==> config.mk <==
export PLATFORM = asap7
export DESIGN_NAME = tx_crc_framer
export DESIGN_NICKNAME = d
export VERILOG_FILES = /design/src/rtl/tx_crc_framer.sv
export SDC_FILE = /design/constraint.sdc
export NUM_CORES = 1
export LEC_CHECK = 0
export BUFFER_PORTS_ARGS = -buffer_cell BUFx2_ASAP7_75t_R
export CORE_ASPECT_RATIO = 1.25
export CORE_MARGIN = 1
export CORE_UTILIZATION = 43
export CORNER = BC
export DETAILED_ROUTE_END_ITERATION = 6
export GPL_TIMING_DRIVEN = 0
export PLACE_DENSITY = 0.69
export SYNTH_ARGS = -nofsm -noshare
export SYNTH_HDL_FRONTEND = slang
export SYNTH_SLANG_ARGS = --single-unit
export TNS_END_PERCENT = 30
==> constraint.sdc <==
# times in ps, capacitances in fF
create_clock -name clk -period 640 [get_ports clk]
set_input_delay 32 -clock clk [delete_from_list [all_inputs] [get_ports clk]]
set_output_delay 32 -clock clk [all_outputs]
set_load 5 [all_outputs]
==> src/rtl/tx_crc_framer.sv <==
// -----------------------------------------------------------------------------
// tx_crc_framer
//
// Transmit-side framer that tracks frame boundaries from K-character flags and
// optionally replaces each frame's trailer word with a CRC-32 computed over
// the frame's data words.
//
// Word classes (padding words, k all ones, are transparent to the history):
//   SOF     : k == 1 and the previous two non-padding words had k[0] = 1
//   TRAILER : k == 0, previous non-padding k[0] = 1, the one before it = 0
//   DATA    : k == 0 and not a TRAILER
//   other   : comma / control words, passed through untouched
//
// Ports
//   clk          rising-edge clock
//   rst_n        asynchronous active-low reset
//   d            input data word (DW bits)
//   k            per-byte K flags (BYTES bits)
//   crc_ins_en   1 = replace trailer with CRC, 0 = pass trailer through
//   dout         registered output data
//   kout         registered output K flags
//   tx_crc_r     high on the cycle dout carries an inserted CRC
//   frame_words  data words counted in the current frame (saturating)
//   frame_ovf    sticky: frame grew beyond MAX_FRAME words
//   err_no_sof   one-cycle pulse: trailer seen with no open frame
// -----------------------------------------------------------------------------
module tx_crc_framer #(
  parameter int          BYTES     = 4,            // legal range 4..8
  parameter logic [31:0] CRC_POLY  = 32'h04C11DB7,
  parameter logic [31:0] CRC_INIT  = 32'hFFFFFFFF,
  parameter int          MAX_FRAME = 1024,
  localparam int         DW        = 8 * BYTES
) (
  input  logic             clk,
  input  logic             rst_n,
  input  logic [DW-1:0]    d,
  input  logic [BYTES-1:0] k,
  input  logic             crc_ins_en,
  output logic [DW-1:0]    dout,
  output logic [BYTES-1:0] kout,
  output logic             tx_crc_r,
  output logic [15:0]      frame_words,
  output logic             frame_ovf,
  output logic             err_no_sof
);

  typedef enum logic {S_IDLE, S_OPEN} state_t;

  localparam logic [BYTES-1:0] K_SOF   = BYTES'(1);
  localparam logic [15:0]      MAX_CNT = 16'(MAX_FRAME);

  // MSB-first, non-reflected CRC over a whole word in one step.
  function automatic logic [31:0] crc_step(input logic [31:0] c,
                                           input logic [DW-1:0] data);
    logic [31:0] r;
    logic        fb;
    r = c;
    for (int i = DW - 1; i >= 0; i--) begin
      fb = r[31] ^ data[i];
      r  = {r[30:0], 1'b0};
      if (fb) r = r ^ CRC_POLY;
    end
    return r;
  endfunction

  state_t             state_q;
  logic               kr_q, krr_q;
  logic [31:0]        crc_q, crc_d;
  logic [15:0]        fw_q, fw_d;
  logic               ovf_q;
  logic [DW-1:0]      dout_q;
  logic [BYTES-1:0]   kout_q;
  logic               tx_q;
  logic               err_q;

  logic is_pad, is_sof, is_trl, is_data;

  always_comb begin
    is_pad  = (k == '1);
    // k == 1 and k == 0 can never be all ones, so these already exclude padding.
    is_sof  = (k == K_SOF) && kr_q && krr_q;
    is_trl  = (k == '0) && kr_q && !krr_q;
    is_data = (k == '0) && !is_trl;
    crc_d   = crc_step(crc_q, d);
    fw_d    = (fw_q == 16'hFFFF) ? fw_q : fw_q + 16'd1;
  end

  always_ff @(posedge clk or negedge rst_n) begin
    if (!rst_n) begin
      state_q <= S_IDLE;
      kr_q    <= 1'b0;
      krr_q   <= 1'b0;
      crc_q   <= CRC_INIT;
      fw_q    <= 16'd0;
      ovf_q   <= 1'b0;
      dout_q  <= '0;
      kout_q  <= '0;
      tx_q    <= 1'b0;
      err_q   <= 1'b0;
    end else begin
      dout_q <= d;
      kout_q <= k;
      tx_q   <= 1'b0;
      err_q  <= 1'b0;

      if (!is_pad) begin
        krr_q <= kr_q;
        kr_q  <= k[0];
      end

      // SOF takes priority; the classes are otherwise disjoint by k value.
      if (is_sof) begin
        state_q <= S_OPEN;
        crc_q   <= CRC_INIT;
        fw_q    <= 16'd0;
        ovf_q   <= 1'b0;
      end else if (is_trl) begin
        state_q <= S_IDLE;
        if (state_q == S_IDLE) err_q <= 1'b1;
        if (crc_ins_en) begin
          dout_q <= DW'(crc_q);
          tx_q   <= 1'b1;
        end
      end else if (is_data) begin
        // Words outside a frame still feed the CRC and the counter.
        crc_q <= crc_d;
        fw_q  <= fw_d;
        if (fw_q == MAX_CNT) ovf_q <= 1'b1;
      end
    end
  end

  assign dout        = dout_q;
  assign kout        = kout_q;
  assign tx_crc_r    = tx_q;
  assign frame_words = fw_q;
  assign frame_ovf   = ovf_q;
  assign err_no_sof  = err_q;

endmodule

==> impl_results.md, run 1 <==
* Status: finished clean
* Layout area overhead at 18.7%
* Via count at roughly 6400
* Hold-fix buffers, CTS at 40
* Slew HR at 57.1%
* I/O Pins at 94
* Critical-path cell list: XOR2x2 > XNOR2x2 > XNOR2x1 > XNOR2x1 > XOR2x2 > XNOR2x1 > XNOR2x2 > XNOR2x1 > XNOR2x2 > XNOR2x2 > XNOR2x1 > OA21x2
* # DRC at 0
* Seq/Total Area, Yosys at roughly a third
* Hold_sp: crc_ins_en
* Worst hold path type: in2reg
* CP required at between 600 and 700 ps
* Worst reg2reg setup slack at between 200 and 250 ps
* Port Buffer Count at 93
* Die width at 15.9 um
* HPWL after DPL at ~1.8 mm
* Fmax at about 2.3 GHz
* First-pass GRT wire length at 3.36 mm
* Max-cap violations at 0
* CP endpoint kind: flop
* Nets@finish at slightly above 900
* Ant. Diodes at 0
* Deepest clock path buffer count at 2
* RSZ-0062 raised after global routing: no
* Gpl congestion at between 0.6 and 0.7
* Core Box Area at approximately 240 sq um
* Netlist cell types at 23
* Crit-path max cell delay at about 54 ps
* Tightest Pin Transition at roughly 140 ps
* Clock-pin slew on the worst setup and hold paths at between 15 and 20 ps
* Cts repair resizes at 0
* Synth warn at 1
* CTS tree: built
* Pin count of the biggest net entering global routing at 34
* Seq cells post-synth at 90
* Worst-skew pair later-pin latency at 50 ps
* Avg WL per Cell at roughly 2.1 um
* Fin cells at slightly above 1000
* Final critical-path required period at around 440 ps
* Worst path slowest cell: DFFASRHQNx1
* TritonRoute pass-1 iters at 3
* Post-Syn Area per Cell at roughly 0.16 sq um
* Rows at 64
* Setup Skew at 3.09 ps
* Crit. Startpoint: crc_q[29]
* Routed wl M4 at 151 um
* Final Hold Viols at 0
* H-tree lvl count at 3
* Hold path endpoint: dout[6]
* Reg-to-reg endpoint: crc_q[9]
* FF-to-FF Start: crc_q[29]
* CP Class: reg2reg
* Sink Count at 90
* Share of layout cells above drive strength 1 at ~50%
* Hold path cells at 3
* Final setup fails at 0
* Post-Place Setup Slack at roughly 210 ps
* Crit share post-route at roughly two thirds
* Vias in the first global route at a little over 6000
* GRT Resource Usage Total at 8.87%
* Worst-path maximum fanout at 8
* GR Overflow Total at 0
* Starting DRT DRC Count at a little under 80
* Wirelength, routed at roughly 2.2 mm
* Synthesized cell area at between 100 and 150 sq um
* Worst setup SP type: flop
* Post-CTS Setup Bufs at 0
* Antenna Nets Post-Route at 0
* Crit-path leading delay family: XOR/XNOR gates
* Slew Limit Fails at 0
* Min Hold Slack at ~5.3 ps
* Cell repeated most along the worst path: XNOR2x1
* Setup ws final at 203 ps
* Num CTS Buffers at 9
* Die ar. at about 310 sq um
* Worst Path Buf+Inv at 0
* Synth Instances at about 660
* Initial core utilization at a little over two fifths
* Setup_tns at 0 ps
* Length in cells of the worst reg-to-reg path at 12
* M3 WL at about 1.3 mm
* M2 wire length at 682 um
* Clk root buf: BUFx4
* Placed cell count at just under 1000
* Synth async-reset ratio at 100%
* WP data arrival at around 470 ps
* Prevailing post-synth register cell: DFFASRHQNx1
* Die H at roughly 20 um
* Vias per inst at a little over 6
## metal layers
layer,GRT usage [%],up-vias,share of wire (%)
M1,-,2366,-
M2,17.1,3620,31
M3,21.0,321,58
M4,1.70,70,6.9
M5,2.62,0,3.7
M6,0,0,0
M7,0,-,0
## stage by stage
| stage | instance area, sq um | utilization (%) |
|---|---|---|
| after floorplan | 108 | - |
| after global placement | 119 | 49.6 |
| after detailed placement | 120 | 49.9 |
| after CTS | 124 | 51.7 |
| after global routing | 124 | 51.7 |
| final | 124 | 51.7 |
## worst max-delay path by stage
stage / end / depth (start not counted) / slack [ps]
6_report: crc_q[9] / 12 / 203
5_1_grt: crc_q[9] / 12 / 197
4_1_cts: crc_q[9] / 12 / 207
3_5_place_dp: crc_q[9] / 12 / 211
3_3_place_gp: crc_q[9] / 12 / 213
2_1_floorplan: crc_q[6] / 12 / 253
## cell families after synthesis
| kind of cell | count (synthesis) | synth area share (%) |
|---|---|---|
| other | 1 | 0.0418 |
| AND/OR/NAND/NOR | 99 | 8.52 |
| flip-flops | 90 | 32.6 |
| AO/OA/AOI/OAI | 85 | 8.61 |
| XOR/XNOR | 298 | 46.3 |
| buffers and inverters | 82 | 3.91 |
## worst register-to-register path, stage delays in order, from the launching register on
cell and delay, ps:
DFFASRHQNx1 54, XOR2x2 44, XNOR2x2 41, XNOR2x1 26, XNOR2x1 25, XOR2x2 39, XNOR2x1 22, XNOR2x2 42
XNOR2x1 22, XNOR2x2 30, XNOR2x2 39, XNOR2x1 25, OA21x2 18
## layout make-up
| class | instances | area [sq um] |
|---|---|---|
| plain buffers | 17 | 1.24 |
| clock buffers | 12 | 1.34 |
| clock inverters | 2 | 0.160 |
| fillers | 1216 | 116 |
| inverters | 65 | 2.84 |
| multi-input cells | 482 | 66.3 |
| flip-flops and latches | 90 | 34.1 |
| well taps | 128 | 3.73 |
| tie cells | 90 | 3.94 |
| repair buffers | 136 | 10.4 |
## flip-flops by register name, summed over array words and instances, names as in the netlist
signal and count:
crc_q 32, tx_crc_r 1, err_no_sof 1, kout 4, state_q 1, frame_words 16
frame_ovf 1, krr_q 1, dout 32, kr_q 1
## cell usage after synthesis (4+ instances only)
library cell / n / share of area [%]
XNOR2x2: 196 / 30
DFFASRHQNx1: 90 / 33
INVx1: 65 / 2.7
XOR2x2: 62 / 9.5
AO21x1: 41 / 3.4
XNOR2x1: 40 / 6.7
NOR2x1: 32 / 2.7
AND3x1: 22 / 1.8
AOI21x1: 17 / 1.9
BUFx2: 17 / 1.2
AOI22x1: 13 / 1.8
OR3x1: 10 / 0.84
AND2x2: 9 / 0.75
NAND2x1: 8 / 0.67
OA21x2: 7 / 0.68
AND4x1: 6 / 0.59
OAI21x1: 5 / 0.56
OR4x1: 5 / 0.49
OR2x2: 4 / 0.33
## placed cells by master, fill, tap and decap left out, drive strengths merged
cell type    n
DFFASRHQN   90
AND5         1
AND4         6
OR4          5
AND2         9
OR5          2
XOR2        62
OA21         7
AND3        22
BUF        165
AOI21       17
NOR2        32
OR2          4
TIEHI       90
OR3         10
INV         67
AOI22       13
OAI21        5
XNOR2      236
AO21        41
OA211        2
NAND2        8
Power of run 1 is not shown: default switching activity piles up to over one toggle a cycle in this logic, so the estimate is an artifact.
==> run 2, diff against run 1 <==
==> constraint.sdc (replaced) <==
# times in ps, capacitances in fF
create_clock -name clk -period 404 [get_ports clk]
set_input_delay 20.2 -clock clk [delete_from_list [all_inputs] [get_ports clk]]
set_output_delay 20.2 -clock clk [all_outputs]
set_load 5 [all_outputs]
==> run 2 against run 1 <==
Net effect: final cell count is 7.2% higher; highest routed layer unchanged; utilization rose by 2.5 points; hold slack lost 0.27 ps; sequential cell count unchanged; critical endpoint is now crc_q[7]; first-iteration DRC count is 49% higher.
==> impl_results.md, run 2 (synthesis results as in run 1) <==
* Final setup fails at 0 (unchanged)
* Worst hold path type: in2reg (unchanged)
* Hold path endpoint: dout[6] (unchanged)
* Cell repeated most along the worst path: XNOR2x2 (was XNOR2x1)
* Slew Limit Fails at 0 (unchanged)
* Die ar. at 310 sq um (unchanged)
* First-pass GRT wire length at 3.50 mm (was 3.36 mm)
* Gpl congestion at 0.608 (unchanged)
* Antenna Nets Post-Route at 0 (unchanged)
* Slew HR at 56.1% (was 57.1%)
* RSZ-0062 raised after global routing: yes (was no)
* Placed Area at 120 sq um (unchanged)
* H-tree lvl count at 3 (unchanged)
* I/O Pins at 94 (unchanged)
* M2 wire length at 686 um (was 682 um)
* Worst Path Buf+Inv at 1 (was 0)
* Min Hold Slack at 5.01 ps (was 5.27 ps)
* WP data arrival at 436 ps (was 473 ps)
* Hold path cells at 4 (was 3)
* Clk root buf: BUFx4 (unchanged)
* Vias in the first global route at 6537 (was 6197)
* Die H at 19.4 um (unchanged)
* Clock-pin slew on the worst setup and hold paths at 19 ps (was 20 ps)
* HPWL after DPL at 1.79 mm (unchanged)
* Tightest Pin Transition at 141 ps (was 137 ps)
* Most frequent cells in the layout: 196 x XNOR2x2, 190 x BUFx2, 90 x DFFASRHQNx1, 90 x TIEHIx1, 65 x INVx1 (was 196 x XNOR2x2, 152 x BUFx2, 90 x DFFASRHQNx1, 90 x TIEHIx1, 65 x INVx1)
* GR Overflow Total at 0 (unchanged)
* Nets@finish at 1004 (was 930)
* Hold_sp: crc_ins_en (unchanged)
* Rows at 64 (unchanged)
* Final Util at 54.2% (was 51.7%)
* Uppermost layer routed: M5 (unchanged)
* Crit share post-route at 98.9% (was 68.3%)
* Ant. Diodes at 0 (unchanged)
* Starting DRT DRC Count at 118 (was 79)
* Crit-path max cell delay at 46 ps (was 54 ps)
* M3 WL at 1.33 mm (was 1.26 mm)
* Fmax at 2.50 GHz (was 2.29 GHz)
* Via count at 6774 (was 6377)
* Vias per inst at 6.18 (was 6.24)
* Sink Count at 90 (unchanged)
* Worst-path maximum fanout at 6 (was 8)
* Most common cell after layout, fill and taps aside: XNOR2x2 (unchanged)
* Core Box Area at 240 sq um (unchanged)
* CP required at 440 ps (was 676 ps)
* Final critical-path required period at 400 ps (was 437 ps)
* Worst-skew pair later-pin latency at 50 ps (about the same)
* Routed wl M4 at 181 um (was 151 um)
* Cts repair resizes at 0 (unchanged)
* Die width at 15.9 um (unchanged)
* Num CTS Buffers at 9 (unchanged)
* Worst reg2reg setup slack at 4 ps (was 203 ps)
* Max-cap violations at 0 (unchanged)
* Initial core utilization at 43.6% (unchanged)
* TritonRoute pass-1 iters at 3 (unchanged)
* Avg WL per Cell at 2.08 um (was 2.13 um)
* Reg-to-reg endpoint: crc_q[7] (was crc_q[9])
* CP Class: reg2reg (unchanged)
* FF-to-FF Start: crc_q[29] (unchanged)
* Setup Skew at 3.48 ps (was 3.09 ps)
* Worst setup SP type: flop (unchanged)
* Length in cells of the worst reg-to-reg path at 13 (was 12)
* Wirelength, routed at 2.29 mm (was 2.17 mm)
* Fin area at 130 sq um (was 124 sq um)
* Layout area overhead at 24.4% (was 18.7%)
* Deepest clock path buffer count at 2 (unchanged)
* CP endpoint kind: flop (unchanged)
* Port Buffer Count at 93 (unchanged)
* GRT Resource Usage Total at 9.21% (was 8.87%)
* Share of layout cells above drive strength 1 at 53.8% (was 50.0%)
* Crit-path leading delay family: XOR/XNOR gates (unchanged)
* Status: finished clean (unchanged)
* CTS tree: built (unchanged)
* Worst path slowest cell: DFFASRHQNx1 (unchanged)
* Fill count at 1195 (was 1216)
* Final Hold Viols at 0 (unchanged)
* Critical-path cell list: XOR2x2 > BUFx3 > XNOR2x2 > XNOR2x2 > XNOR2x2 > XNOR2x1 > XNOR2x2 > XNOR2x1 > XOR2x2 > XNOR2x2 > XNOR2x1 > XNOR2x1 > AOI22x1 (was XOR2x2 > XNOR2x2 > XNOR2x1 > XNOR2x1 > XOR2x2 > XNOR2x1 > XNOR2x2 > XNOR2x1 > XNOR2x2 > XNOR2x2 > XNOR2x1 > OA21x2)
* # DRC at 0 (unchanged)
* Pin count of the biggest net entering global routing at 34 (unchanged)
run 2: worst register-to-register path: stages, from the launching register on:
cell	delay, ps
DFFASRHQNx1	46
XOR2x2	35
BUFx3	19
XNOR2x2	34
XNOR2x2	24
XNOR2x2	33
XNOR2x1	22
XNOR2x2	33
XNOR2x1	23
XOR2x2	35
XNOR2x2	29
XNOR2x1	20
XNOR2x1	19
AOI22x1	12
run 2: metrics by stage:
stage | setup WS, ps | TNS [ps] | cells
2_1_floorplan | 17.1 | 0 | 744
3_3_place_gp | -23.1 | -244 | 965
3_5_place_dp | -24.5 | -269 | 967
4_1_cts | 0.270 | 0 | 1074
5_1_grt | -1.63 | -3.27 | 1096
6_report | 4.31 | 0 | 1096
run 2: layout make-up:
type / instances / area, sq um / share of cell area (%)
Multi-Input combinational cell: 482 / 66.3 / 51.0
Sequential cell: 90 / 34.1 / 26.2
Timing Repair Buffer: 210 / 16.4 / 12.6
Tie cell: 90 / 3.94 / 3.03
Tap cell: 128 / 3.73 / 2.87
Inverter: 65 / 2.84 / 2.19
Clock buffer: 12 / 1.34 / 1.03
Buffer: 17 / 1.24 / 0.953
Clock inverter: 2 / 0.160 / 0.123
run 2: repair_timing:
action	CTS	global route
setup buffers	15	21
hold endpoints to repair	55	1
gates cloned	0	0
endpoints found under the setup margin	20	17
pin swaps	9	17
hold buffers	78	1
run 2: per-layer routing:
| metal | up-vias | global-route usage, % |
|---|---|---|
| M1 | 2517 | - |
| M2 | 3774 | 17.7 |
| M3 | 411 | 22.0 |
| M4 | 72 | 1.74 |
| M5 | 0 | 2.62 |
| M6 | 0 | 0 |
| M7 | - | 0 |
run 2: worst max path at each step:
| stage | startpoint | to | slack, ps | depth (start not counted) |
|---|---|---|---|---|
| 2_1_floorplan | crc_q[29] | crc_q[6] | 17 | 12 |
| 3_3_place_gp | crc_q[29] | crc_q[9] | -23 | 12 |
| 3_5_place_dp | crc_q[29] | crc_q[9] | -25 | 12 |
| 4_1_cts | crc_q[29] | crc_q[9] | 0.3 | 11 |
| 5_1_grt | crc_q[28] | crc_q[7] | -2 | 13 |
| 6_report | crc_q[29] | crc_q[7] | 4 | 13 |
Power of run 2 is left out for the same reason.
==> run 3, diff against run 2 <==
==> constraint.sdc (replaced) <==
# times in ps, capacitances in fF
create_clock -name clk -period 430 [get_ports clk]
set_input_delay 21.5 -clock clk [delete_from_list [all_inputs] [get_ports clk]]
set_output_delay 21.5 -clock clk [all_outputs]
set_load 5 [all_outputs]
==> run 3 against run 2 <==
Net effect: the run now ends with hold timing unresolved; via count decreased by 2.3%; highest routed layer unchanged; die area unchanged; non-clock buffer count decreased by 33.
==> impl_results.md, run 3 (synthesis results as in run 1) <==
* First-pass GRT wire length at 3.47 mm (was 3.50 mm)
* Max-cap violations at 0 (unchanged)
* Slew HR at 55.5% (was 56.1%)
* Port Buffer Count at 93 (unchanged)
* Length in cells of the worst reg-to-reg path at 12 (was 13)
* Tightest Pin Transition at 142 ps (was 141 ps)
* Worst setup SP type: flop (unchanged)
* WP data arrival at 461 ps (was 436 ps)
* Ant. Diodes at 0 (unchanged)
* Clock-pin slew on the worst setup and hold paths at 20 ps (was 19 ps)
* CP required at 466 ps (was 440 ps)
* Setup Skew at 3.54 ps (was 3.48 ps)
* HPWL after DPL at 1.79 mm (unchanged)
* Area of the multi-input gates at 66.3 sq um (unchanged)
* Clk root buf: BUFx4 (unchanged)
* I/O Pins at 94 (unchanged)
* Vias in the first global route at 6478 (was 6537)
* Die ar. at 310 sq um (unchanged)
* Core Box Area at 240 sq um (unchanged)
* Slew Limit Fails at 0 (unchanged)
* Final critical-path required period at 425 ps (was 400 ps)
* Critical-path cell list: XOR2x2 > XNOR2x2 > XNOR2x1 > XNOR2x1 > XOR2x2 > XNOR2x1 > XNOR2x2 > XNOR2x1 > XNOR2x2 > XNOR2x2 > XNOR2x1 > OA21x2 (was XOR2x2 > BUFx3 > XNOR2x2 > XNOR2x2 > XNOR2x2 > XNOR2x1 > XNOR2x2 > XNOR2x1 > XOR2x2 > XNOR2x2 > XNOR2x1 > XNOR2x1 > AOI22x1)
* Setup_tns at 0 ps (unchanged)
* Vias per inst at 6.22 (was 6.18)
* Layout area overhead at 21.6% (was 24.4%)
* Pin count of the biggest net entering global routing at 34 (unchanged)
* CP endpoint kind: flop (unchanged)
* Via count at 6617 (was 6774)
* GR Overflow Total at 0 (unchanged)
* Setup ws final at 5.19 ps (was 4.31 ps)
* Most frequent cells in the layout: 196 x XNOR2x2, 189 x BUFx2, 90 x DFFASRHQNx1, 90 x TIEHIx1, 65 x INVx1 (was 196 x XNOR2x2, 190 x BUFx2, 90 x DFFASRHQNx1, 90 x TIEHIx1, 65 x INVx1)
* GRT Resource Usage Total at 9.13% (was 9.21%)
* Worst path slowest cell: DFFASRHQNx1 (unchanged)
* Nets@finish at 971 (was 1004)
* Worst-path maximum fanout at 8 (was 6)
* Die width at 15.9 um (unchanged)
* Sink Count at 90 (unchanged)
* Antenna Nets Post-Route at 0 (unchanged)
* Worst-skew pair later-pin latency at 50 ps (about the same)
* Share of layout cells above drive strength 1 at 52.2% (was 53.8%)
* Post-Place Setup Slack at 1.49 ps (was -24.5 ps)
* M3 WL at 1.30 mm (was 1.33 mm)
* Crit share post-route at 98.8% (was 98.9%)
* Worst Path Buf+Inv at 0 (was 1)
* Cts repair resizes at 0 (unchanged)
* Fill count at 1224 (was 1195)
* CP Class: reg2reg (unchanged)
* Fmax at 2.35 GHz (was 2.50 GHz)
* # DRC at 0 (unchanged)
* Die H at 19.4 um (unchanged)
* Gpl congestion at 0.608 (unchanged)
* Most common cell after layout, fill and taps aside: XNOR2x2 (unchanged)
* Routed wl M4 at 159 um (was 181 um)
* Wirelength, routed at 2.24 mm (was 2.29 mm)
* Deepest clock path buffer count at 2 (unchanged)
* Initial core utilization at 43.6% (unchanged)
* H-tree lvl count at 3 (unchanged)
* Final setup fails at 0 (unchanged)
* Crit-path leading delay family: XOR/XNOR gates (unchanged)
* CTS tree: built (unchanged)
* Min Hold Slack at -0.0393 ps (was 5.01 ps)
* Storage cell area at 34.1 sq um (unchanged)
* Cell count along the critical path at 12 (was 13)
* Avg WL per Cell at 2.11 um (was 2.08 um)
* Final Hold Viols at 1 (was 0)
* M2 wire length at 701 um (was 686 um)
* Failing checks: hold timing
* Cell repeated most along the worst path: XNOR2x1 (was XNOR2x2)
* Num CTS Buffers at 9 (unchanged)
* Starting DRT DRC Count at 115 (was 118)
* Worst hold path type: in2async (was in2reg)
* Crit-path max cell delay at 52 ps (was 46 ps)
* Status: finished, violations left (was finished clean)
* Rows at 64 (unchanged)
* TritonRoute pass-1 iters at 3 (unchanged)
[run 3: layer usage]
metal / global-route usage, % / vias up / share of wire, %
M7: 0 / - / 0
M6: 0 / 0 / 0
M5: 2.62 / 0 / 3.5
M4: 1.70 / 69 / 7.1
M3: 21.7 / 362 / 58
M2: 17.6 / 3737 / 31
M1: - / 2449 / -
[run 3: layout make-up]
class | count | area share (%)
Timing Repair Buffer | 177 | 10.6
Clock buffer | 12 | 1.06
Tie cell | 90 | 3.10
Multi-Input combinational cell | 482 | 52.1
Inverter | 65 | 2.24
Buffer | 17 | 0.975
Sequential cell | 90 | 26.8
Tap cell | 128 | 2.94
Clock inverter | 2 | 0.126
[run 3: repair_timing]
action | in CTS | in global routing
setup endpoints to repair | 4 | 4
setup buffers | 2 | 2
pin swaps | 1 | 1
hold buffers | 78 | 0
hold endpoints to repair | 54 | 0
gates cloned | 0 | 0
[run 3: path summary, 6_finish.rpt]
kind / start / end / slack [ps]
hold reg to reg: state_q / state_q / 38
setup reg to reg: crc_q[29] / crc_q[9] / 5
setup / recovery: crc_q[29] / crc_q[9] / 5
max in group asynchronous: rst_n / crc_q[10] / 308
min in group clk: crc_ins_en / dout[6] / 6
hold / removal: rst_n / frame_words[9] / -0.04
[run 3: metrics by stage]
| step | utilization [%] | cell area, sq um | std cells | hold WS [ps] |
|---|---|---|---|---|
| 6_report | 53.0 | 127 | 1063 | -0.0393 |
| 5_1_grt | 53.0 | 127 | 1063 | 0.752 |
| 4_1_cts | 52.9 | 127 | 1061 | 2.23 |
| 3_5_place_dp | 49.9 | 120 | 967 | 24.4 |
| 3_3_place_gp | 49.6 | 119 | 965 | 24.3 |
| 2_1_floorplan | - | 108 | 744 | -4.29 |
Power of run 3 is left out for the same reason.
